**src/rtl/optical_flow_ctrl.sv**
```systemverilog
// Purpose : sequences one frame of frame-buffer reads into the optical-flow pipeline and tags returned flow vectors.
// Latency : pix_valid/pix_sof/pix_eol one cycle after rd_en; out_valid/out_x/out_y one cycle after flow_valid_in.
// Backpressure: reads issue only on pix_ready cycles; the flow return path cannot be stalled.
// Ports   : clk/rst (async active-high); start/abort frame control; pix_ready read throttle;
//           flow_valid_in flow-vector strobe; rd_en/rd_addr frame-buffer read; pix_* read-data qualifiers;
//           out_valid/out_x/out_y flow-vector coordinate tag; busy/done/err status.
module optical_flow_ctrl #(
   parameter int IMAGE_WIDTH   = 320,
   parameter int IMAGE_HEIGHT  = 240,
   parameter int BORDER        = 4,
   parameter int ADDR_WIDTH    = 17,
   parameter int DRAIN_TIMEOUT = 4096
) (
   input  logic                  clk,
   input  logic                  rst,
   input  logic                  start,
   input  logic                  abort,
   input  logic                  pix_ready,
   input  logic                  flow_valid_in,
   output logic                  rd_en,
   output logic [ADDR_WIDTH-1:0] rd_addr,
   output logic                  pix_valid,
   output logic                  pix_sof,
   output logic                  pix_eol,
   output logic                  out_valid,
   output logic [15:0]           out_x,
   output logic [15:0]           out_y,
   output logic                  busy,
   output logic                  done,
   output logic                  err
);

   localparam int NPIX  = IMAGE_WIDTH * IMAGE_HEIGHT;
   localparam int NFLOW = (IMAGE_WIDTH - BORDER) * (IMAGE_HEIGHT - BORDER);
   localparam int DW    = $clog2(DRAIN_TIMEOUT + 1);

   localparam logic [ADDR_WIDTH-1:0] LAST_ADDR  = ADDR_WIDTH'(NPIX - 1);
   localparam logic [ADDR_WIDTH-1:0] FLOW_TOTAL = ADDR_WIDTH'(NFLOW);
   localparam logic [15:0]           COL_LAST   = 16'(IMAGE_WIDTH - 1);
   localparam logic [15:0]           TAG_START  = 16'(BORDER);
   localparam logic [DW-1:0]         DRAIN_LAST = DW'(DRAIN_TIMEOUT - 1);

   typedef enum logic [1:0] {IDLE, STREAM, DRAIN, DONE} state_t;

   state_t                state;
   state_t                next_state;
   logic [15:0]           col;
   logic [15:0]           row;
   logic [15:0]           tag_x;
   logic [15:0]           tag_y;
   logic [ADDR_WIDTH-1:0] flow_cnt;
   logic [DW-1:0]         drain_cnt;
   logic                  start_frame;
   logic                  set_err;
   logic                  active;
   logic                  flow_acc;
   logic                  flow_over;

   // ---------------------------------------------------------------- FSM
   always_ff @(posedge clk or posedge rst) begin
      if (rst) begin
         state <= IDLE;
      end else begin
         state <= next_state;
      end
   end

   always_comb begin
      next_state  = state;
      rd_en       = 1'b0;
      start_frame = 1'b0;
      set_err     = 1'b0;
      busy        = 1'b0;
      done        = 1'b0;
      case (state)
         IDLE: begin
            if (start) begin
               next_state  = STREAM;
               start_frame = 1'b1;
            end
         end
         STREAM: begin
            busy = 1'b1;
            // abort kills the read strobe in the same cycle it is seen
            if (abort) begin
               next_state = IDLE;
               set_err    = 1'b1;
            end else begin
               rd_en = pix_ready;
               if (pix_ready && (rd_addr == LAST_ADDR)) begin
                  next_state = DRAIN;
               end
            end
         end
         DRAIN: begin
            busy = 1'b1;
            if (abort) begin
               next_state = IDLE;
               set_err    = 1'b1;
            end else if (flow_cnt == FLOW_TOTAL) begin
               next_state = DONE;
            end else if (drain_cnt == DRAIN_LAST) begin
               next_state = DONE;
               set_err    = 1'b1;
            end
         end
         DONE: begin
            done       = 1'b1;
            next_state = IDLE;
         end
         default: begin
            next_state = IDLE;
         end
      endcase
   end

   // Flow vectors are only meaningful while a frame is in flight; a pulse
   // beyond the expected total means the pipeline and controller disagree.
   assign active    = ((state == STREAM) || (state == DRAIN)) && !abort;
   assign flow_acc  = active && flow_valid_in && (flow_cnt != FLOW_TOTAL);
   assign flow_over = active && flow_valid_in && (flow_cnt == FLOW_TOTAL);

   // ---------------------------------------------------------- read side
   always_ff @(posedge clk or posedge rst) begin
      if (rst) begin
         rd_addr <= '0;
         col     <= '0;
         row     <= '0;
      end else if (start_frame) begin
         rd_addr <= '0;
         col     <= '0;
         row     <= '0;
      end else if (rd_en) begin
         // the final read leaves rd_addr parked on the last pixel
         if (rd_addr != LAST_ADDR) begin
            rd_addr <= rd_addr + ADDR_WIDTH'(1);
         end
         if (col == COL_LAST) begin
            col <= '0;
            row <= row + 16'd1;
         end else begin
            col <= col + 16'd1;
         end
      end
   end

   // qualifiers line up with the BRAM data that appears one cycle after rd_en
   always_ff @(posedge clk or posedge rst) begin
      if (rst) begin
         pix_valid <= 1'b0;
         pix_sof   <= 1'b0;
         pix_eol   <= 1'b0;
      end else begin
         pix_valid <= rd_en;
         pix_sof   <= rd_en && (col == 16'd0) && (row == 16'd0);
         pix_eol   <= rd_en && (col == COL_LAST);
      end
   end

   // ---------------------------------------------------------- flow side
   always_ff @(posedge clk or posedge rst) begin
      if (rst) begin
         flow_cnt  <= '0;
         tag_x     <= '0;
         tag_y     <= '0;
         out_valid <= 1'b0;
         out_x     <= '0;
         out_y     <= '0;
      end else begin
         out_valid <= flow_acc;
         if (start_frame) begin
            flow_cnt <= '0;
            tag_x    <= TAG_START;
            tag_y    <= TAG_START;
         end else if (flow_acc) begin
            flow_cnt <= flow_cnt + ADDR_WIDTH'(1);
            out_x    <= tag_x;
            out_y    <= tag_y;
            // valid flow starts BORDER pixels in on each line
            if (tag_x == COL_LAST) begin
               tag_x <= TAG_START;
               tag_y <= tag_y + 16'd1;
            end else begin
               tag_x <= tag_x + 16'd1;
            end
         end
      end
   end

   // ---------------------------------------------------------- status
   always_ff @(posedge clk or posedge rst) begin
      if (rst) begin
         drain_cnt <= '0;
         err       <= 1'b0;
      end else begin
         if (start_frame) begin
            drain_cnt <= '0;
         end else if (state == DRAIN) begin
            drain_cnt <= drain_cnt + DW'(1);
         end
         if (start_frame) begin
            err <= 1'b0;
         end else if (set_err || flow_over) begin
            err <= 1'b1;
         end
      end
   end

endmodule

```
**config.mk**
```make
export PLATFORM = asap7
export DESIGN_NAME = optical_flow_ctrl
export DESIGN_NICKNAME = d
export VERILOG_FILES = /design/src/rtl/optical_flow_ctrl.sv
export SDC_FILE = /design/constraint.sdc
export NUM_CORES = 1
export LEC_CHECK = 0
export ABC_AREA = 1
export BUFFER_PORTS_ARGS = -buffer_cell BUFx3_ASAP7_75t_R
export CAP_MARGIN = 20
export CORE_MARGIN = 0.75
export CORE_UTILIZATION = 32
export CORNER = BC
export DETAILED_ROUTE_END_ITERATION = 12
export PLACE_DENSITY_LB_ADDON = 0.12
export REMOVE_ABC_BUFFERS = 1
export SLEW_MARGIN = 30
export SYNTH_ARGS = -nofsm -noshare
export SYNTH_HDL_FRONTEND = slang
export SYNTH_SLANG_ARGS = --single-unit
```
**constraint.sdc**
```tcl
# times in ps, capacitances in fF
create_clock -name clk -period 331 [get_ports clk]
set_clock_uncertainty 5 [all_clocks]
set_input_delay 66.2 -clock clk [delete_from_list [all_inputs] [get_ports clk]]
set_output_delay 66.2 -clock clk [all_outputs]
set_load 1 [all_outputs]
```
**asap7_excerpts/config.mk**
```make
# From asap7/config.mk (excerpt)
# A value set with ?= is a default, which the design's own settings replace.
export DONT_USE_CELLS          = *x1p*_ASAP7* *xp*_ASAP7*
export DONT_USE_CELLS          += SDF* ICG*
export IO_PLACER_H             ?= M4
export IO_PLACER_V             ?= M5
export MIN_ROUTING_LAYER       ?= M2
export MIN_CLK_ROUTING_LAYER   ?= M4
export MAX_ROUTING_LAYER       ?= M7
```
**asap7_excerpts/tech.lef**
```lef
# From asap7/lef/asap7_tech_1x_201209.lef (excerpt)
LAYER M1
  TYPE ROUTING ;
  DIRECTION VERTICAL ;
  PITCH 0.036 ;
  WIDTH 0.018 ;
END M1
LAYER M2
  TYPE ROUTING ;
  DIRECTION HORIZONTAL ;
  WIDTH 0.018 ;
  PITCH 0.045 0.036 ;
END M2
LAYER M3
  TYPE ROUTING ;
  DIRECTION VERTICAL ;
  PITCH 0.036 ;
  WIDTH 0.018 ;
END M3
LAYER M4
  TYPE ROUTING ;
  DIRECTION HORIZONTAL ;
  PITCH 0.048 ;
  WIDTH 0.024 ;
END M4
LAYER M5
  TYPE ROUTING ;
  DIRECTION VERTICAL ;
  PITCH 0.048 ;
  WIDTH 0.024 ;
END M5
LAYER M6
  TYPE ROUTING ;
  DIRECTION HORIZONTAL ;
  PITCH 0.064 ;
  WIDTH 0.032 ;
END M6
LAYER M7
  TYPE ROUTING ;
  DIRECTION VERTICAL ;
  PITCH 0.064 ;
  WIDTH 0.032 ;
  TYPE ROUTING ;
  DIRECTION VERTICAL ;
END M7
# From asap7/lef/asap7sc7p5t_28_R_1x_220121a.lef (excerpt)
SITE asap7sc7p5t
  CLASS CORE ;
  SIZE 0.054 BY 0.270 ;
END asap7sc7p5t
```
**asap7_excerpts/setRC.tcl**
```tcl
# From asap7/setRC.tcl (excerpt)
# kohm/um and fF/um, for estimates until the routed wires are extracted.
set_layer_rc -layer M2 -resistance 4.62311E-02 -capacitance 1.84542E-01
set_layer_rc -layer M3 -resistance 3.63251E-02 -capacitance 1.53955E-01
set_layer_rc -layer M4 -resistance 2.03083E-02 -capacitance 1.89434E-01
set_layer_rc -layer M5 -resistance 1.93005E-02 -capacitance 1.71593E-01
set_layer_rc -layer M6 -resistance 1.18619E-02 -capacitance 1.76146E-01
set_layer_rc -layer M7 -resistance 1.25311E-02 -capacitance 1.47030E-01
set_wire_rc -signal -resistance 3.23151E-02 -capacitance 1.73323E-01
set_wire_rc -clock -resistance 5.13971E-02 -capacitance 1.44549E-01
```
**asap7_excerpts/cells.lib**
```liberty
/* An excerpt, not the whole library; the values are those that the flow read. Cells: for some kinds
   of gate, the type with the most instances after synthesis (run 1). It also covers part of the
   worst setup path after layout (run 1). Some of that path's arcs have their delay table, in full.
   Further tables are examples, with their first few index points only. All files have the units and
   conditions of the first. Everything else is left out. */
/* asap7/lib/NLDM/asap7sc7p5t_INVBUF_RVT_FF_nldm_220122.lib.gz */
library (asap7sc7p5t_INVBUF_RVT_FF_nldm_211120) {
  delay_model : table_lookup;
  capacitive_load_unit (1,ff);
  leakage_power_unit : "1pW";
  time_unit : "1ps";
  voltage_unit : "1V";
  nom_temperature : 0;
  nom_voltage : 0.77;
  operating_conditions (PVT_0P77V_0C) {
    process : 1;
    temperature : 0;
    voltage : 0.77;
  }
  lu_table_template (delay_template_7x7_x1) {
    variable_1 : input_net_transition;
    variable_2 : total_output_net_capacitance;
  }
  cell (BUFx3_ASAP7_75t_R) {
    area : 0.08748;
    pin (Y) {
      direction : output;
      function : "A";
      max_capacitance : 92.16;
      timing () {
        related_pin : "A";
        timing_sense : positive_unate;
        timing_type : combinational;
        cell_fall (delay_template_7x7_x1) {
          index_1 ("5, 10, 20, 40, 80, 160, 320");
          index_2 ("1.44, 2.88, 5.76, 11.52, 23.04, 46.08, 92.16");
          values ( \
            "12.1753, 13.7857, 16.5021, 21.2998, 30.376, 48.2728, 83.9723", \
            "13.7892, 15.4008, 18.1104, 22.91, 31.9999, 49.9048, 85.5989", \
            "16.8735, 18.4813, 21.196, 26.0084, 35.091, 52.977, 88.6855", \
            "21.4569, 23.1935, 26.0286, 30.9357, 40.0614, 57.9568, 93.6266", \
            "27.9178, 29.7985, 32.795, 37.8172, 47.0131, 64.9496, 100.498", \
            "36.7644, 38.8452, 42.1467, 47.4446, 56.6964, 74.5096, 110.114", \
            "49.6091, 51.953, 55.6697, 61.3955, 71.0156, 88.8578, 124.479" \
          );
        }
      }
    }
    pin (A) {
      direction : input;
      capacitance : 0.693513;
      rise_capacitance : 0.693366;
      fall_capacitance : 0.693513;
    }
  }
  cell (INVx1_ASAP7_75t_R) {
    area : 0.04374;
    leakage_power () {
      value : 32.6162;
    }
    pin (Y) {
      direction : output;
      function : "!A";
      max_capacitance : 46.08;
    }
    pin (A) {
      direction : input;
      capacitance : 0.683716;
      rise_capacitance : 0.683678;
      fall_capacitance : 0.683716;
    }
  }
  cell (INVx3_ASAP7_75t_R) {
    area : 0.0729;
    pin (Y) {
      direction : output;
      function : "!A";
      max_capacitance : 92.16;
      timing () {
        related_pin : "A";
        timing_sense : negative_unate;
        timing_type : combinational;
        cell_fall (delay_template_7x7_x1) {
          index_1 ("5, 10, 20, 40, 80, 160, 320");
          index_2 ("1.44, 2.88, 5.76, 11.52, 23.04, 46.08, 92.16");
          values ( \
            "3.94595, 5.15738, 7.41293, 11.901, 20.8236, 38.685, 74.3975", \
            "4.88319, 6.47355, 8.99894, 13.435, 22.4194, 40.3153, 75.9561", \
            "6.05869, 8.23703, 11.5694, 16.7122, 25.6521, 43.4184, 79.0566", \
            "7.5174, 10.3766, 14.8628, 21.7159, 32.1808, 49.7489, 85.6011", \
            "9.16174, 12.9761, 18.9832, 28.1473, 41.9186, 62.8259, 98.5197", \
            "10.7417, 15.8353, 23.78, 36.1412, 54.7289, 82.2742, 124.39", \
            "11.5176, 18.3699, 29.0326, 45.4385, 70.5542, 107.662, 162.674" \
          );
        }
      }
    }
    pin (A) {
      direction : input;
      capacitance : 1.95945;
      rise_capacitance : 1.95867;
      fall_capacitance : 1.95945;
    }
  }
}
/* asap7/lib/NLDM/asap7sc7p5t_OA_RVT_FF_nldm_211120.lib.gz */
library (asap7sc7p5t_OA_RVT_FF_nldm_211120) {
  cell (OAI21x1_ASAP7_75t_R) {
    area : 0.11664;
    leakage_power () {
      value : 91.5746;
    }
    pin (Y) {
      direction : output;
      function : "(!A1 * !A2) + (!B)";
      max_capacitance : 46.08;
    }
    pin (A1) {
      direction : input;
      capacitance : 1.23921;
      rise_capacitance : 1.23921;
      fall_capacitance : 1.22492;
    }
    pin (A2) {
      direction : input;
      capacitance : 1.07892;
      rise_capacitance : 1.07761;
      fall_capacitance : 1.07892;
    }
    pin (B) {
      direction : input;
      capacitance : 1.37889;
      rise_capacitance : 1.37827;
      fall_capacitance : 1.37889;
    }
  }
}
/* asap7/lib/NLDM/asap7sc7p5t_SIMPLE_RVT_FF_nldm_211120.lib.gz */
library (asap7sc7p5t_SIMPLE_RVT_FF_nldm_250407) {
  cell (NAND2x1_ASAP7_75t_R) {
    area : 0.08748;
    cell_leakage_power : 73.0228;
    leakage_power () {
      value : 73.0228;
    }
    pin (Y) {
      direction : output;
      function : "(!A) + (!B)";
      max_capacitance : 46.08;
    }
    pin (A) {
      direction : input;
      capacitance : 1.07898;
      rise_capacitance : 1.07898;
      fall_capacitance : 1.04531;
    }
    pin (B) {
      direction : input;
      capacitance : 1.08055;
      rise_capacitance : 1.07894;
      fall_capacitance : 1.08055;
    }
  }
  cell (NOR2x1_ASAP7_75t_R) {
    area : 0.08748;
    cell_leakage_power : 45.8729;
    leakage_power () {
      value : 45.8729;
    }
    pin (Y) {
      direction : output;
      function : "(!A * !B)";
      max_capacitance : 46.08;
    }
    pin (A) {
      direction : input;
      capacitance : 1.08944;
      rise_capacitance : 1.05275;
      fall_capacitance : 1.08944;
    }
    pin (B) {
      direction : input;
      capacitance : 1.10419;
      rise_capacitance : 1.10419;
      fall_capacitance : 1.10223;
    }
  }
}
/* asap7/lib/NLDM/asap7sc7p5t_SEQ_RVT_FF_nldm_220123.lib */
library (asap7sc7p5t_SEQ_RVT_FF_nldm_220123) {
  lu_table_template (delay_template_7x7) {
    variable_1 : input_net_transition;
    variable_2 : total_output_net_capacitance;
  }
  power_lut_template (passive_power_template_7x1) {
    variable_1 : input_transition_time;
  }
  cell (DFFASRHQNx1_ASAP7_75t_R) {
    area : 0.37908;
    leakage_power () {
      value : 190.671;
    }
    pin (QN) {
      direction : output;
      function : "IQN";
      max_capacitance : 46.08;
      timing () {
        related_pin : "CLK";
        timing_sense : non_unate;
        timing_type : rising_edge;
        cell_rise (delay_template_7x7) {
          index_1 ("5, 10, 20, 40, 80, 160, 320");
          index_2 ("0.72, 1.44, 2.88, 5.76, 11.52, 23.04, 46.08");
          values ( \
            "36.9439, 40.4758, 46.3054, 55.9834, 72.4464, 103.23, 163.707", \
            "38.459, 42.001, 47.8334, 57.5094, 74.0094, 104.727, 165.441", \
            "41.1668, 44.7092, 50.5411, 60.2201, 76.7139, 107.432, 168.159", \
            "45.1073, 48.6359, 54.4694, 64.1477, 80.6348, 111.372, 172.001", \
            "50.24, 53.786, 59.6159, 69.2883, 85.7843, 116.456, 177.253", \
            "56.9003, 60.432, 66.263, 75.9417, 92.3965, 123.158, 183.723", \
            "64.9872, 68.507, 74.3301, 83.9773, 100.474, 131.281, 191.669" \
          );
        }
      }
    }
    pin (CLK) {
      direction : input;
      capacitance : 0.503152;
      rise_capacitance : 0.503152;
      fall_capacitance : 0.502958;
      internal_power () {
        when : "(!D * !RESETN * !SETN * !QN)";
        rise_power (passive_power_template_7x1) {
          index_1 ("5, 10, 20");
          values ( \
            "0.3345, 0.32966, 0.324972" \
          );
        }
      }
    }
    pin (D) {
      direction : input;
      capacitance : 0.623429;
      rise_capacitance : 0.623429;
      fall_capacitance : 0.620511;
    }
    pin (RESETN) {
      direction : input;
      capacitance : 0.802909;
      rise_capacitance : 0.802909;
      fall_capacitance : 0.800303;
    }
    pin (SETN) {
      direction : input;
      capacitance : 1.16446;
      rise_capacitance : 1.16211;
      fall_capacitance : 1.16446;
    }
    ff (IQN,IQNN) {
      clear : "!SETN";
      clocked_on : "CLK";
      next_state : "!D";
      preset : "!RESETN";
    }
  }
}
```
# Word level (Yosys, flattened, before mapping)
# Index checks and enable logic that the tools add are counted.
[classes] add_sub_neg=7 eq_ne=13 muxes=39 bitwise=1 n_reduce_logical=27
[ops] operator="$mux W16" count=12
[ops] operator="$mux W17" count=5
[ops] operator="$add A16 B1 Y16 const B" count=4
[ops] operator="$add A17 B1 Y17 const B" count=2
[ops] operator="$eq A17 B17 Y1 const B" count=2
[ops] operator="$ne A17 B17 Y1 const B" count=2
[ops] operator="$eq A16 B9 Y1 const B" count=2
[ops] operator="$logic_not A16 Y1" count=2
[ops] operator="$mux W13" count=2
[ops] operator="$reduce_bool A2 Y1" count=7
[ops] operator="$add A13 B1 Y13 const B" count=1
[ops] operator="$eq A13 B12 Y1 const B" count=1
[ops] operator="$mux W1" count=12
[ops] operator="$mux W2" count=6
[ops] operator="$logic_and A1 B1 Y1" count=8
[ops] operator="$pmux W2 S4" count=1
[ops] operator="$reduce_and A2 Y1" count=4
[ops] operator="$eq A2 B2 Y1 const B" count=2
[ops] operator="$ne A4 B4 Y1 const B" count=1
[ops] operator="$ne A3 B3 Y1 const B" count=1
[ops] operator="$reduce_and A3 Y1" count=1
[ops] operator="$eq A2 B1 Y1 const B" count=1
[ops] operator="$logic_not A2 Y1" count=1
[ops] operator="$logic_or A1 B1 Y1" count=2
[ops] operator="other kinds (5)" count=5
[word_totals] ff_bits=150 input_bits=6 output_inout_bits=57 wordCells=102

# Logic depth before layout (Yosys ltp)
# Gate-level depths: netlist (run 1).
[logic_depth] word_depth=8 depth_mapped=10 depth_no_buf=10

# Worst setup path after synthesis (run 1)
# Ideal clock, no wire load.
[synth_path] path_kind="register to register" from="register state[0]" to="register rd_addr[9]" setup_time_ps=15.0 arrival_ps=206.7 required_ps=311.0 slack_ps=104.3 path_stages_with_launch=11 path_buffers=1 synth_period_minus_slack_ps=226.7 cell_sequence="DFFASRHQNx1 > INVx3 > NAND2x2 > NOR2x2 > NAND2x2 > INVx4 > OAI21x1 > NAND2x2 > BUFx6f > NAND3x1 > AOI21x1"
[synth_via] elab_chain_len=4 word_cells_on_any_way=8 classes_between="1 x eq/ne; 3 x mux; 4 x reduce/logical"
[synth_rtl] item="start, declared" line_no="45" rtl="state_t state;"
[synth_rtl] item="start signal, assigned" line_no="64" rtl="state <= next_state;"
[synth_rtl] item="$eq A2 B1 Y1" line_no="75" rtl="case (state)"
[synth_rtl] item="$mux W1" line_no="75"
[synth_rtl] item="named net rd_en" line_no="20" rtl="output logic rd_en,"
[synth_rtl] item="$reduce_bool A2 Y1 (no line)"
[synth_rtl] item="$reduce_and A2 Y1 (no line)"
[synth_rtl] item="end signal, assigned" line_no="136" rtl="rd_addr <= rd_addr + ADDR_WIDTH'(1);"
[synth_rtl] item="end, declared" line_no="21" rtl="output logic [ADDR_WIDTH-1:0] rd_addr,"
# The timed path passes the listed nets, and every way through them passes these cells.
# A chain may end at the register's enable or synchronous reset.

# Final worst setup path (run 1)
[layout_path] from="register state[0]" to="output port rd_en"
[layout_via] elab_chain_len=2
[layout_rtl] item="$eq A2 B1 Y1" line_no="75"
[layout_rtl] item="$mux W1" line_no="75"
[layout_rtl] item="end, declared" line_no="20"
# No other way between the ends.

# Use of the excerpt's cells after synthesis (run 1)
[synth_cell_usage] lib_cell="INVx1" count=163 total_area_um2=7.130
[synth_cell_usage] lib_cell="DFFASRHQNx1" count=150 total_area_um2=56.862
[synth_cell_usage] lib_cell="NOR2x1" count=138 total_area_um2=12.072
[synth_cell_usage] lib_cell="NAND2x1" count=128 total_area_um2=11.197
[synth_cell_usage] lib_cell="OAI21x1" count=92 total_area_um2=10.731
[synth_cell_usage] lib_cell="BUFx3" count=8 total_area_um2=0.700
[synth_cell_usage] lib_cell="INVx3" count=2 total_area_um2=0.146
[synth_cell_usage] lib_cell="other types (30)" count=346 total_area_um2=38.550
[synth_cell_usage] lib_cell="all cells" count=1027 total_area_um2=137.387

# Cell delays on the worst setup path of the routed design (run 1)
# With extracted wires. A load is pins plus wire; the timer also models wire resistance, so a delay can differ from the table's value at that load.
[layout_launch] path_kind="register to output" launch_clk_at_ps=64.1
[layout_path_arcs] lib_cell="DFFASRHQNx1" pins="CLK to QN" edges="rise to rise" wire_delay_in_ps=0.0 in_slew_ps=12.0 output_load_fF=7.23 arc_delay_ps=61.9 out_arrival_ps=126.0
[layout_path_arcs] lib_cell="INVx3" pins="A to Y" edges="rise to fall" wire_delay_in_ps=0.8 in_slew_ps=53.9 output_load_fF=4.45 arc_delay_ps=13.9 out_arrival_ps=140.6
[layout_path_arcs] lib_cell="NAND2x2" pins="B to Y" edges="fall to rise" wire_delay_in_ps=0.3 in_slew_ps=19.2 output_load_fF=2.35 arc_delay_ps=11.6 out_arrival_ps=152.6
[layout_path_arcs] lib_cell="NOR2x2" pins="B to Y" edges="rise to fall" wire_delay_in_ps=0.2 in_slew_ps=21.5 output_load_fF=5.38 arc_delay_ps=15.3 out_arrival_ps=168.1
[layout_path_arcs] lib_cell="NAND2x2" pins="B to Y" edges="fall to rise" wire_delay_in_ps=0.5 in_slew_ps=19.9 output_load_fF=10.15 arc_delay_ps=22.9 out_arrival_ps=191.6
[layout_path_arcs] lib_cell="INVx4" pins="A to Y" edges="rise to fall" wire_delay_in_ps=0.4 in_slew_ps=37.3 output_load_fF=6.81 arc_delay_ps=12.8 out_arrival_ps=204.8
[layout_path_arcs] lib_cell="BUFx3" pins="A to Y" edges="fall to fall" wire_delay_in_ps=1.3 in_slew_ps=18.4 output_load_fF=1.08 arc_delay_ps=16.0 out_arrival_ps=222.0
[layout_path_end] arrival_ps=222.1 required_ps=259.8 slack_ps=37.7

==> impl_metrics.toml, run 1 <==
[floorplanning]
io_pins = 63
core_area_um2 = 424.4
start_util_pct = 32.37
fp.dieH_um = 22.22
fp.dieW_um = 22.22
rows = 76
dieArea_um2 = 493.7

[placement]
gp_congestion = 0.5361
io_buffers = 62
placedCellCount = 1363
placed_area_um2 = 151.9
hpwl_mm = 1.842
dp_slack_ps = 60.58

[drt]
vias_per_cell = 6.324
drtPass1Iterations = 3
routed-wl-m4_um = 124
wl_m2_mm = 1.133
wire_per_inst_um = 1.839
wl_mm = 2.565
route.m3.wl_mm = 1.251
vias = 8822
postRouteAntennaNets = 0
dr.first_iter.drc_count = 160
drt_drc_violations_left = 0

[pwr]
internal_power_uw = 1305
p_per_area_mw_per_mm2 = 14250
pwr-share-clk_pct = 30.1
swShare_pct = 41.68
switching_power_uw = 933.1
p_comb_share_pct = 38.2
cellLeakagePower_uw = 0.07699
ir_drop_v = 0.004504
pwr-share-seq_pct = 31.7
p_total_uw = 2239

[sta]
rsz0062_at_grt = "false"
hold_viol = 0
clock.fmax_mhz = 3409
timing.slew.headroom_pct = 64.29
setup_viol = 0
worst_slew_pin_slew_ps = 114.3
post-route-worst-setup-slack_ps = 37.66
drv_slew = 0
period_share_pct = 88.62
period_minus_slack_ps = 293.3

[final_layout]
fin_area_um2 = 157.1
nets = 1236
final_cell_count_no_fill = 1395
antenna_cells = 0
area_growth_pct = 14.34
post-route-util_pct = 37.01
n_fill_cell = 2230
drive_gt1_share_pct = 17.94

[clock_tree]
cts_tree = "built"
clkSinkCount = 150
clock_path_buffers = 2
clock_latency_ps = 66
cts_made_buffers = 17
cts-root-buf = "BUFx4"
postCtsSetupRepairBufs = 0
cts_hold_buf = 0
path_clk_slew_ps = 12
htreeDepth = 4
post_cts_resized = 0

[worst_setup_path]
critPathSlowestCell = "DFFASRHQNx1"
cp_data_arrival_time_ps = 222
crit_family = "flip-flops"
cp_num_cells = 6
crit_type = "flop to primary output"
crit_chain = "INVx3 -> NAND2x2 -> NOR2x2 -> NAND2x2 -> INVx4 -> BUFx3"
cp_common_cell = "NAND2x2"
crit_fanout = 8
reg2regPathDepth = 7
critPathLaunchType = "flop"
worstPathRequired_ps = 260
critPathMaxStageDelay_ps = 62
critPathCaptureType = "primary output"
worstPathBufferInverterCount = 3

[logic_synthesis]
synth_top_flop_cell = "DFFASRHQNx1"
yosysTopAreaCell = "DFFASRHQNx1"
yosysSeqAreaShare_pct = 41.39
syn_inst = 1027
ys_async_sr_fraction_pct = 100.0
synth.area.top_cells = "DFFASRHQNx1, NOR2x1, NAND2x1"
synth_cell_types = 37
synth.top_cell.area_share_pct = 41.39
synth_seq_cells = 150
synth_area_um2 = 137.4
yosysWarnings = 1
syn_avg_cell_area_um2 = 0.1338

[global_route]
grt_pass1_wl_mm = 4.208
track_usage_pct = 6.722
grt_overflow = 0
grtUsagem4_pct = 1.918
gr-usage-m3_pct = 13.14
first_global_vias = 8352
grtUsagem2_pct = 16.17
gr-max-usage-layer = "M2"
grt_max_degree = 64

[worst_hold_path]
hp-class = "primary input to async pin"

[outcome]
status = "completed"

[run]
cap_violations = 0
sequential cells by signal (all words and copies together) (netlist names):
signal / cells
col: 16
drain_cnt: 13
err: 1
flow_cnt: 17
out_valid: 1
out_x: 16
out_y: 16
pix_eol: 1
pix_sof: 1
pix_valid: 1
rd_addr: 17
row: 16
state: 2
tag_x: 16
tag_y: 16
layer usage:
layer	vias to the layer above	share of wire, %
M1	3514	-
M2	5014	44
M3	240	49
M4	54	4.8
M5	0	2.1
M6	0	0
M7	-	0
Yosys cell counts (13+ instances only):
master and instances:
NOR3x1 28, AND3x1 31, OR4x1 13, INVx1 163, NOR2x1 138, OA21x2 30, BUFx2 24, AND2x2 19
DFFASRHQNx1 150, XOR2x2 17, AO21x1 55, OAI21x1 92, NAND2x1 128, AOI21x1 36
power by group through the flow:
stage	Combinational, uW	Clock [uW]	Sequential, uW
after floorplan	700	0	710
after global placement	866	0	722
after detailed placement	867	0	722
after CTS	868	690	712
after global routing	907	715	718
final	856	674	709
metrics by stage:
stage	setup TNS [ps]	hold slack [ps]
4_1_cts	0	17.08
5_1_grt	0	16.59
2_1_floorplan	-13534	32.11
6_report	0	19.00
3_3_place_gp	0	34.36
3_5_place_dp	0	34.49
kinds of logic after synthesis:
group / synth area share (%)
buf+inv: 8.416
simple gates: 29.35
compound gates: 18.71
other cells: 0.03184
xor+xnor: 2.101
flops: 41.39
placed cells by master, fill, tap and decap left out, types with 9 or more instances in the layout:
cell	count
INVx1	162
OAI21x1	92
NOR2x2	10
XOR2x2	17
AO21x2	12
DFFASRHQNx1	150
NAND2x2	11
BUFx10	16
NOR3x1	28
AND3x1	30
NOR2x1	138
AND2x2	19
NAND2x1	128
AO21x1	55
NAND3x1	12
AOI21x1	36
OA21x2	30
BUFx3	73
OR4x1	13
TIEHIx1	150
INVx3	9
AND4x1	9
worst register-to-register path, delay by kind of cell (launching register included):
kind / cells / stage delay, ps
simple gates: 3 / 78
flops: 1 / 63
compound gates: 2 / 46
buf+inv: 1 / 40
xor+xnor: 1 / 39
worst paths after layout:
| check | from | endpoint | slack [ps] |
|---|---|---|---|
| max | state[0] | rd_en | 38 |
| min | rst | out_y[3] | 19 |
| max reg2reg | state[1] | tag_x[13] | 47 |
| min reg2reg | out_x[0] | out_x[0] | 34 |
| max in group asynchronous | rst | rd_addr[13] | 228 |
| min in group clk | flow_valid_in | out_valid | 19 |
final cells by class:
cell class,instances,area (um2),share of cell area [%]
well taps,152,4.432,2.822
clock buffers,22,4.374,2.784
clock inverters,10,0.8019,0.5105
repair buffers,78,7.407,4.715
tie cells,150,6.561,4.177
flip-flops and latches,150,56.86,36.20
inverters,171,7.713,4.910
multi-input cells,662,68.93,43.88
Note: power is estimated with default switching activity, not from simulation.
==> run 2: changes to the inputs <==
Settings changed: CELL_PAD_IN_SITES_DETAIL_PLACEMENT set to 0, CELL_PAD_IN_SITES_GLOBAL_PLACEMENT set to 2.
==> run 2 against run 1 <==
  * Sequential share of layout area rose by 0.057 points
  * Worst hold slack got worse by 7.8 ps
  * Sequential power barely moved
  * Final cell count did not move
==> impl_metrics.toml, run 2 (synthesized netlist as in run 1, its figures left out) <==
[clock_tree]
htreeDepth = 4
cts_made_buffers = 17
postCtsSetupRepairBufs = 0
cts_tree = "built"
cts-root-buf = "BUFx4"
post_cts_resized = 0
clkSinkCount = 150
clock_path_buffers = 2
path_clk_slew_ps = 12
clock_latency_ps = 67
cts_hold_buf = 0

[final_layout]
final_cell_count_no_fill = 1395
final_cell_mix = "INVx1, DFFASRHQNx1, TIEHIx1, NOR2x1, NAND2x1"
final_common_cell = "INVx1"
fin_area_um2 = 156.8
post-route-util_pct = 36.96
antenna_cells = 0
n_fill_cell = 2159
area_growth_pct = 14.16
reg.largest.list = "flow_cnt: 17 flops, rd_addr: 17 flops"
drive_gt1_share_pct = 17.94
nets = 1236

[floorplanning]
fp.dieW_um = 22.22
fp.dieH_um = 22.22
dieArea_um2 = 493.7
rows = 76
io_pins = 63
core_area_um2 = 424.4
start_util_pct = 32.37

[drt]
drt_drc_violations_left = 0
wire_per_inst_um = 1.927
vias = 8862
postRouteAntennaNets = 0
dr.first_iter.drc_count = 176
drtPass1Iterations = 4
vias_per_cell = 6.353
wl_mm = 2.688

[sta]
timing.slew.headroom_pct = 47.91
hold_viol = 0
worst_slew_pin_slew_ps = 166.7
rsz0062_at_grt = "false"
clock.fmax_mhz = 3378
period_minus_slack_ps = 296.1
setup_viol = 0
drv_slew = 0
period_share_pct = 89.45
fin_setup_tns_ps = 0

[placement]
placed_area_um2 = 151.6
placedCellCount = 1363
gp_congestion = 0.5303
hpwl_mm = 1.890
io_buffers = 62

[worst_setup_path]
critPathLaunchType = "flop"
rrSetupSlack_ps = 60
startpoint = "state[0]"
critPathSlowestCell = "DFFASRHQNx1"
worstPathRequired_ps = 260
cp_data_arrival_time_ps = 225
crit_chain = "INVx3 -> NAND2x2 -> NOR2x2 -> NAND2x2 -> INVx4 -> BUFx3"
crit_family = "flip-flops"
reg2regPathDepth = 8
crit_type = "flop to primary output"
critPathCaptureType = "primary output"
critPathCapture = "rd_en"
reg2reg_to = "tag_x[11]"
cp_common_cell = "NAND2x2"
worstPathBufferInverterCount = 3
cp_num_cells = 6
crit_fanout = 8
critPathMaxStageDelay_ps = 62
regToRegStartpoint = "flow_cnt[8]"

[pwr]
p_per_area_mw_per_mm2 = 14210
ir_drop_v = 0.005633
cellLeakagePower_uw = 0.07609
p_total_uw = 2229

[global_route]
track_usage_pct = 7.117
grt_max_degree = 57
grt_pass1_wl_mm = 4.369
first_global_vias = 8462
grt_overflow = 0

[worst_hold_path]
hp-class = "primary input to async pin"

[outcome]
status = "completed"

[run]
cap_violations = 0
run 2: cell count changes in the layout (fill, tap and decap cells not counted):
cell / previous run / this run
BUFx24: 1 / 0
CKINVDCx5p33: 0 / 1
INVx4: 5 / 4
BUFx12: 4 / 3
BUFx3: 73 / 74
INVx3: 9 / 7
INVx5: 1 / 2
BUFx2: 1 / 3
run 2: area by class of cell:
| class | instances | area [um2] | area share, % |
|---|---|---|---|
| clock buffers | 23 | 4.287 | 2.733 |
| clock inverters | 9 | 0.9914 | 0.6321 |
| inverters | 171 | 7.713 | 4.918 |
| multi-input cells | 662 | 68.93 | 43.95 |
| flip-flops and latches | 150 | 56.86 | 36.26 |
| well taps | 152 | 4.432 | 2.826 |
| tie cells | 150 | 6.561 | 4.183 |
| repair buffers | 78 | 7.057 | 4.499 |
run 2: report_power, final:
part	internal, uW	switching, uW
registers	590	122
clock network	376	293
logic	321	527
run 2: worst min-delay path by stage:
stage                     slack, ps  cells after the start        to
after floorplan                  32                      1  out_x[0]
after global placement           34                      1  out_x[0]
after detailed placement         34                      1  out_x[0]
after CTS                        14                      2   row[14]
after global routing              5                      2   row[14]
final                            11                      2   row[14]
run 2: through the flow:
| step | setup slack, ps | hold WS [ps] |
|---|---|---|
| 6_report | 34.94 | 11.20 |
| 5_1_grt | 17.86 | 5.491 |
| 4_1_cts | 27.89 | 13.68 |
| 3_5_place_dp | 57.49 | 34.06 |
| 3_3_place_gp | 58.98 | 34.11 |
| 2_1_floorplan | -186.0 | 32.11 |
run 2: worst reg2reg max path: cells and delay by family, from the launching register on:
kind,cells,stage delay (ps)
simple gates,5,103
buf+inv,2,58
flops,1,58
compound gates,1,32
run 2: routing by layer:
layer	global-route usage [%]	vias up	wire length (um)
M7	0	-	0
M6	0	0	0
M5	2.014	0	56
M4	2.411	56	110
M3	13.34	180	1282
M2	17.26	5112	1238
M1	-	3514	-
==> run 3: changes to the inputs <==
--- a/config.mk
+++ b/config.mk
@@ -7,3 +7,2 @@
 export LEC_CHECK = 0
-export ABC_AREA = 1
 export BUFFER_PORTS_ARGS = -buffer_cell BUFx3_ASAP7_75t_R
@@ -13,3 +12,3 @@
 export CORE_MARGIN = 0.75
-export CORE_UTILIZATION = 32
+export CORE_UTILIZATION = 30
 export CORNER = BC
==> constraint.sdc (replaced) <==
# times in ps, capacitances in fF
create_clock -name clk -period 331 [get_ports clk]
set_clock_uncertainty 5 [all_clocks]
set_input_delay 0 -clock clk [delete_from_list [all_inputs] [get_ports clk]]
set_output_delay 0 -clock clk [all_outputs]
set_load 1 [all_outputs]
==> run 3 against run 2 <==
  * Die area down 10%
  * Routed wire length down 14%
  * Final cell count down 18%
  * Worst hold slack worse by 7.6 ps
  * Highest routed layer unchanged
==> impl_metrics.toml, run 3 <==
[outcome]
status = "completed"

[clock_tree]
cts_made_buffers = 17
htreeDepth = 4
clkSinkCount = 150
clock_latency_ps = 64
path_clk_slew_ps = 13
cts-root-buf = "BUFx4"
postCtsSetupRepairBufs = 0
clock_path_buffers = 2
cts_tree = "built"

[pwr]
p_per_area_mw_per_mm2 = 11040
cellLeakagePower_uw = 0.06659
ir_drop_v = 0.003249

[logic_synthesis]
synth-simple-area-share_pct = 25.95
synth_seq_cells = 150
synth_adder_area_share_pct = 0
yosysSeqAreaShare_pct = 49.70
ys_async_sr_fraction_pct = 100.0
yosysWarnings = 1
synth_area_um2 = 114.4
syn_avg_cell_area_um2 = 0.1496
synth_common_cells = "DFFASRHQNx1, INVx1, AND3x1"
synth.area.top_cells = "DFFASRHQNx1, OAI21x1, OR4x1"
synth_comb_area_leader = "simple AND/OR/NAND/NOR gates"
synth_xor_area_share_pct = 5.493
synth.top_cell.area_share_pct = 49.70
synth_compound_area_share_pct = 12.35
synth_cell_types = 36
synth_top_flop_cell = "DFFASRHQNx1"
synth_most_common_cell = "DFFASRHQNx1"
syn_inst = 765
yosysTopAreaCell = "DFFASRHQNx1"

[worst_setup_path]
critPathLaunchType = "flop"
worstPathRequired_ps = 376
critPathMaxStageDelay_ps = 60
crit_fanout = 15
critPathSlowestCell = "DFFASRHQNx1"
crit_type = "flop to flop"
cp_data_arrival_time_ps = 323
critPathCaptureType = "flop"
crit_chain = "INVx2 -> OR4x1 -> AO21x1 -> OR5x1 -> XNOR2x2 -> AND2x2"

[final_layout]
post-route-util_pct = 35.81
antenna_cells = 0
drive_gt1_share_pct = 29.53
area_growth_pct = 18.63
final_cell_mix = "DFFASRHQNx1, TIEHIx1, INVx1, BUFx3, AND3x1"
final_cell_count_no_fill = 1143
reg.largest.list = "flow_cnt: 17 flops, rd_addr: 17 flops"
nets = 995

[global_route]
gr-usage-m3_pct = 13.15
gr-max-usage-layer = "M2"
track_usage_pct = 6.529
grtUsagem2_pct = 15.30
grt_pass1_wl_mm = 3.636
grtUsagem4_pct = 2.014
grt_overflow = 0
grt_max_degree = 64
first_global_vias = 6964

[drt]
drtPass1Iterations = 4
dr.first_iter.drc_count = 164
vias = 7633
wire_per_inst_um = 2.012
drt_drc_violations_left = 0
wl_mm = 2.300
postRouteAntennaNets = 0
vias_per_cell = 6.678

[floorplanning]
fp.dieH_um = 21.03
rows = 72
io_pins = 63
core_area_um2 = 379.0
start_util_pct = 30.19
fp.dieW_um = 21.03
dieArea_um2 = 442.2

[placement]
gp_congestion = 0.5224
hpwl_mm = 1.540
io_buffers = 62
dp_slack_ps = 55.58
placedCellCount = 1093

[sta]
setup_viol = 0
period_minus_slack_ps = 278.0
drv_slew = 0
worst_slew_pin_slew_ps = 83.19
timing.slew.headroom_pct = 74.00
rsz0062_at_grt = "false"
post-route-worst-setup-slack_ps = 52.99
clock.fmax_mhz = 3597
period_share_pct = 83.99
hold_viol = 0

[run]
cap_violations = 0

[worst_hold_path]
hp-class = "primary input to flop"
==> run 3: final timing paths <==
path | from | slack (ps) | cells after the start | to
max in group asynchronous | rst | 245 | 8 | out_x[13]
hold reg to reg | rd_addr[13] | 39 | 1 | rd_addr[13]
min in group asynchronous | rst | 5 | 7 | row[11]
setup / recovery | state[1] | 53 | 6 | rd_addr[7]
setup reg to reg | state[1] | 53 | 6 | rd_addr[7]
hold / removal | start | 4 | 7 | drain_cnt[0]
==> run 3: power breakdown <==
group / internal, uW / switching [uW]
Clock: 387 / 272
Combinational: 150 / 150
Sequential: 511 / 27.5
Total: 1050 / 449
==> run 3: metrics by stage <==
step | area [um2] | power, uW | hold slack, ps | setup TNS (ps)
final | 135.7 | 1498 | 3.575 | 0
after global routing | 135.7 | 1556 | 0.1717 | 0
after CTS | 135.1 | 1514 | 0.4724 | 0
after detailed placement | 128.7 | 845.0 | 21.33 | 0
after global placement | 128.7 | 845.4 | 20.92 | 0
after floorplan | 117.3 | 742.6 | 5.723 | -3484
==> run 3: critical path, delay by kind of cell, from the launching register on <==
kind                      cells  cell delay, ps
and+or+nand+nor               3             108
DFF                           1              60
AOI/OAI and AO/OA             1              51
xor gates and xnor gates      1              21
buffers and inverters         1              15
==> run 3: final cells by class <==
cell class / instances / area (um2)
Clock buffer: 23 / 4.491
Clock inverter: 6 / 0.4957
Fill cell: 1924 / 243.2
Inverter: 86 / 3.835
Multi-Input combinational cell: 484 / 50.11
Sequential cell: 150 / 56.86
Tap cell: 144 / 4.199
Tie cell: 150 / 6.561
Timing Repair Buffer: 100 / 9.171
==> run 3: cell families (layout without fill, tap and decap cells) <==
family | Yosys count | count (layout)
AND/OR/NAND/NOR | 315 | 315
AO/OA/AOI/OAI | 130 | 130
other | 1 | 150
flip-flops | 150 | 150
buffers and inverters | 130 | 215
XOR/XNOR | 39 | 39
==> run 3: layer usage <==
layer  routed length, um  share of wire, %  vias to the layer above
M2                  1035                45                     4495
M1                     -                 -                     2917
M7                     0                 0                        -
M3                  1133                49                      179
M5                    38               1.7                        0
M6                     0                 0                        0
M4                    91               4.0                       42
==> run 3: timing repair <==
item / in CTS / in global routing
resized for setup: 0 / 0
hold endpoints to repair: 90 / 0
hold buffers: 19 / 0
